===== src/rtl/value_input_ctrl.sv =====
// Button front end for the 3-digit display: sync, debounce and edge-detect four buttons,
// then keep a bounded 8-bit count and a display-enable flag. Optional macro: COUNT_WRAP_EN.
module value_input_ctrl #(
  parameter int unsigned DEBOUNCE_CYCLES = 16,
  parameter int unsigned STEP            = 1,
  parameter int unsigned MAX_VALUE       = 255
) (
  input  logic       clk,
  input  logic       rst,
  input  logic       btn_up,
  input  logic       btn_down,
  input  logic       btn_clr,
  input  logic       btn_disp,
  output logic [7:0] value,
  output logic       enable,
  output logic       evt
);

  localparam int          NBTN     = 4;
  localparam int          B_UP     = 0;
  localparam int          B_DOWN   = 1;
  localparam int          B_CLR    = 2;
  localparam int          B_DISP   = 3;
  localparam logic [15:0] CNT_LAST = 16'(DEBOUNCE_CYCLES - 1);
  localparam logic [8:0]  STEP9    = 9'(STEP);
  localparam logic [8:0]  MAX9     = 9'(MAX_VALUE);
  localparam logic [8:0]  RANGE9   = 9'(MAX_VALUE + 1);

  logic [NBTN-1:0] raw, sync1, sync2, db, armed, flip, press;
  logic [1:0]      sync_vld;
  logic [15:0]     cnt [NBTN];

  assign raw = {btn_disp, btn_clr, btn_down, btn_up};

  // NOTE: sequential state uses non-blocking assignments so every flop samples pre-edge values.
  always_ff @(posedge clk) begin
    if (rst) begin
      sync1    <= '0;
      sync2    <= '0;
      sync_vld <= '0;
    end else begin
      sync1    <= raw;
      sync2    <= sync1;
      sync_vld <= {sync_vld[0], 1'b1};
    end
  end

  // A flip happens on the last cycle of a full mismatch window.
  always_comb begin
    for (int i = 0; i < NBTN; i++)
      flip[i] = (sync2[i] != db[i]) && (cnt[i] == CNT_LAST);
  end

  // A button only becomes armed once it has been seen released after reset,
  // so a button held through reset never produces a press.
  assign press = flip & sync2 & armed;

  // NOTE: the debounce counters are a handful of flops, not a RAM, so they are reset like any register.
  always_ff @(posedge clk) begin
    if (rst) begin
      db    <= '0;
      armed <= '0;
      for (int i = 0; i < NBTN; i++) cnt[i] <= '0;
    end else begin
      armed <= armed | (~sync2 & {NBTN{sync_vld[1]}});
      for (int i = 0; i < NBTN; i++) begin
        if (sync2[i] == db[i]) begin
          cnt[i] <= '0;
        end else if (flip[i]) begin
          db[i]  <= sync2[i];
          cnt[i] <= '0;
        end else begin
          cnt[i] <= cnt[i] + 16'd1;
        end
      end
    end
  end

  logic [8:0] up_sum, dn_diff;
  logic [7:0] value_nxt;
  logic       enable_nxt;

  // NOTE: every always_comb output gets a default first so no branch can infer a latch.
  always_comb begin
    up_sum     = {1'b0, value} + STEP9;
    dn_diff    = {1'b0, value} - STEP9;
    value_nxt  = value;
    enable_nxt = enable ^ press[B_DISP];
    if (press[B_CLR]) begin
      value_nxt = '0;
    end else if (press[B_UP] && press[B_DOWN]) begin
      value_nxt = value;
    end else if (press[B_UP]) begin
      if (up_sum > MAX9)
`ifdef COUNT_WRAP_EN
        value_nxt = 8'(up_sum - RANGE9);
`else
        value_nxt = MAX9[7:0];
`endif
      else
        value_nxt = up_sum[7:0];
    end else if (press[B_DOWN]) begin
      if ({1'b0, value} < STEP9)
`ifdef COUNT_WRAP_EN
        value_nxt = 8'({1'b0, value} + RANGE9 - STEP9);
`else
        value_nxt = '0;
`endif
      else
        value_nxt = dn_diff[7:0];
    end
  end

  always_ff @(posedge clk) begin
    if (rst) begin
      value  <= '0;
      enable <= 1'b1;
      evt    <= 1'b0;
    end else begin
      value  <= value_nxt;
      enable <= enable_nxt;
      evt    <= (value_nxt != value) || (enable_nxt != enable);
    end
  end

endmodule


===== config.mk =====
export PLATFORM = asap7
export DESIGN_NAME = value_input_ctrl
export DESIGN_NICKNAME = d
export VERILOG_FILES = /design/src/rtl/value_input_ctrl.sv
export SDC_FILE = /design/constraint.sdc
export NUM_CORES = 1
export LEC_CHECK = 0
export BUFFER_PORTS_ARGS = -buffer_cell BUFx4_ASAP7_75t_R
export CORE_MARGIN = 2.5
export CORE_UTILIZATION = 64
export CORNER = WC
export CTS_BUF_LIST = BUFx8_ASAP7_75t_R
export CTS_CLUSTER_SIZE = 12
export DETAILED_ROUTE_END_ITERATION = 16
export PLACE_DENSITY = 0.84
export RECOVER_POWER = 100
export SLEW_MARGIN = 15
export SYNTH_ARGS = -nofsm -noshare
export SYNTH_HDL_FRONTEND = slang
export SYNTH_SLANG_ARGS = --single-unit

===== constraint.sdc =====
# times in ps, capacitances in fF
create_clock -name clk -period 850 [get_ports clk]
set_clock_uncertainty 10 [all_clocks]
set_input_delay 42.5 -clock clk [delete_from_list [all_inputs] [get_ports clk]]
set_output_delay 42.5 -clock clk [all_outputs]
set_load 3 [all_outputs]

==> impl_metrics.ini <==
[floorplanning]
ioPinCount = 16
die_area_um2 = 231
rows = 37
design.core.area_um2 = 101
initial_utilization = 0.657
die_w_um = 15.2
fp.dieH_um = 15.2

[sta]
max_freq_ghz = 1.46
tns_ps = 0
maxSlewViolCount = 0
final-setup-viol-count = 0
hold_violations = 0
fin_ws_ps = 165
tightest_slew_ps = 191
rsz0062_at_grt = false
fin_crit_ps = 685
slew_headroom = 0.402
final.period_utilization = 0.806

[route]
routed_via_density = 7.38
wl_m3_um = 490
wl_m2_um = 450
drtIter0Drc = 137
drcViolationCount = 0
m4_length_um = 87
wl_per_cell_um = 1.78
detail-route-antenna-nets = 0
wirelength_um = 1040
dr_total_vias = 4341
drtPass1Iterations = 3

[synthesis]
synth_cells = 502
yosysTopAreaCell = DFFHQNx1
ys.flop_type = DFFHQNx1
synth.distinct_cells = 37
synth_warnings = 1
synth_top_area_frac = 0.403
ys_ff_latch = 92
synth.area.top_cells = DFFHQNx1 40%, AND3x1 9.3%, NAND2x1 9.2%, OR3x1 5.8%, AND2x2 3.3%
seq_area_frac_synth = 0.403
syn_nets = 508
syn_area_per_cell_um2 = 0.133
async_flop_share = 0
synth_area_um2 = 66.6

[power_and_ir_drop]
p_comb_frac = 0.030
p_leak_nw = 951
internal-power_mw = 0.136
ir_drop_uv = 1440
sw_frac_of_total = 0.225
clkPwrFrac = 0.387
power.switching_mw = 0.0395
seqPwrFrac = 0.584
p_per_area_nw_per_um2 = 2490

[placed_design]
pre_cts_ws_ps = 174
place_inst = 568
port_buffers = 15
hpwl_um = 772
place_congestion = 0.563

[clock_network]
numCtsBuffers = 9
clk_latency_ps = 81
htreeDepth = 3
root_buffer = BUFx8
cts.path.max_buffers = 2
cts_tree = built
clk_pin_slew_ps = 26
clock_sinks = 92

[min_path]
hp-start = rst
hold_path.class = in -> reg
min_to = value[1]$_SDFF_PP0_
hold_depth = 2

[run]
cap_violations = 0

[run_status]
status = completed

[global_routing]
gr-usage-m3 = 0.102
grt_max_degree = 18
grt_pass1_vias = 3887
gr-usage-m2 = 0.128
top_usage_layer = M2
grt_pass1_wl_um = 1700
track_usage = 0.0543
m4_usage = 0.0210
gr-total-overflow = 0

[finish]
n_fill_cell = 519
drive_gt1_frac = 0.247
layout_commonest_cell = DFFHQNx1
finalNetCount = 515
n_antenna_cell = 0
instances_no_fill = 588
seqCellArea_um2 = 26.8
most-common-layout-cells = 92 x DFFHQNx1, 71 x AND3x1, 70 x NAND2x1
area_delta_synth_final_pct = 6.28
multiInputGateArea_um2 = 36.6

[worst_setup_path]
crit_required_ps = 914
worstSetupPathType = reg -> reg
r2r_slack_ps = 165
arrival_ps = 750
worstSetupStartpointType = flop
reg2reg_from = cnt[1][0]$_SDFF_PN0_
crit_fanout = 10
r2r.worst_path.cells = 8
r2r-end = evt$_SDFF_PP0_
end_kind = flop
critical path, cell delays in order, from the launching register on:
cell	delay, ps
DFFHQNx1	109
OR4x2	91
OR3x1	60
OR5x1	122
OA211x2	72
AO32x1	49
OR5x1	68
OR5x1	61
OA21x2	38
metrics by stage:
stage	hold slack [ps]	cell area (um^2)	power (mW)	util
final	15.7	70.8	0.176	0.698
after global routing	15.5	70.8	0.180	0.698
after CTS	0.761	70.8	0.177	0.698
after detailed placement	63.1	68.1	0.111	0.672
after global placement	62.0	68.1	0.111	0.672
after floorplan	25.5	66.6	0.111	-
final cells by class:
cell class / instances / share of cell area
Timing Repair Buffer: 20 / 0.0264
Sequential cell: 92 / 0.379
Clock buffer: 9 / 0.0222
Clock inverter: 7 / 0.0115
Tap cell: 74 / 0.0305
Inverter: 22 / 0.0136
Multi-Input combinational cell: 364 / 0.517
cells in the mapped netlist (2+ instances only):
cell type  count
BUFx6f         4
XOR2x2        12
NOR3x1         4
OR4x1         10
OR5x2          2
AO31x2         3
AO32x1         3
BUFx2         15
AO21x1         8
OR2x2         22
NAND3x1        3
OR5x1          7
XNOR2x2        5
AND5x1         3
AND4x1        13
AND4x2         2
NOR2x1        17
DFFHQNx1      92
AOI21x1        5
OAI21x1        4
BUFx3          3
OAI22x1        2
AND3x1        71
AND2x2        25
AOI211x1       6
NAND2x1       70
OA211x2        9
OR3x1         44
OA21x2         9
INVx1         22
flip-flops by register name (all words and copies together) (netlist names):
register,count
armed,4
cnt,64
db,4
enable,1
evt,1
sync1,4
sync2,4
sync_vld,2
value,8
worst max-delay path by stage:
stage / startpoint / to / slack [ps] / depth (start not counted)
final: cnt[1][0]$_SDFF_PN0_ / evt$_SDFF_PP0_ / 165 / 8
after global routing: cnt[1][0]$_SDFF_PN0_ / evt$_SDFF_PP0_ / 154 / 8
after CTS: cnt[1][0]$_SDFF_PN0_ / evt$_SDFF_PP0_ / 168 / 8
after detailed placement: cnt[1][0]$_SDFF_PN0_ / evt$_SDFF_PP0_ / 174 / 8
after global placement: cnt[1][0]$_SDFF_PN0_ / evt$_SDFF_PP0_ / 182 / 8
after floorplan: cnt[1][0]$_SDFF_PN0_ / evt$_SDFF_PP0_ / 211 / 9
layer usage:
layer,up-vias,share of wire
M7,-,0
M6,0,0
M5,0,0.014
M4,15,0.083
M3,209,0.47
M2,2345,0.43
M1,1772,-
power by group through the flow:
stage / Combinational [mW] / Sequential [mW] / Clock, mW
after global routing: 0.00548 / 0.103 / 0.0720
after floorplan: 0.00437 / 0.106 / 0
final: 0.00523 / 0.103 / 0.0680
after global placement: 0.00499 / 0.106 / 0
after detailed placement: 0.00502 / 0.106 / 0
after CTS: 0.00528 / 0.103 / 0.0690
logic make-up (layout without fill, tap and decap cells):
kind of cell    count (synthesis)  after routing  synth area share
flops                          92             92             0.403
xor+xnor                       17             17            0.0409
buf+inv                        46             58            0.0479
simple gates                  294            294             0.406
compound gates                 53             53             0.102
what timing repair did:
item / 4_1_cts / 5_1_grt
hold endpoints to repair: 4 / 0
hold buffers: 4 / 0
resized for setup: 0 / 0
setup buffers: 0 / 0
Power figures use the tool's default switching activity.
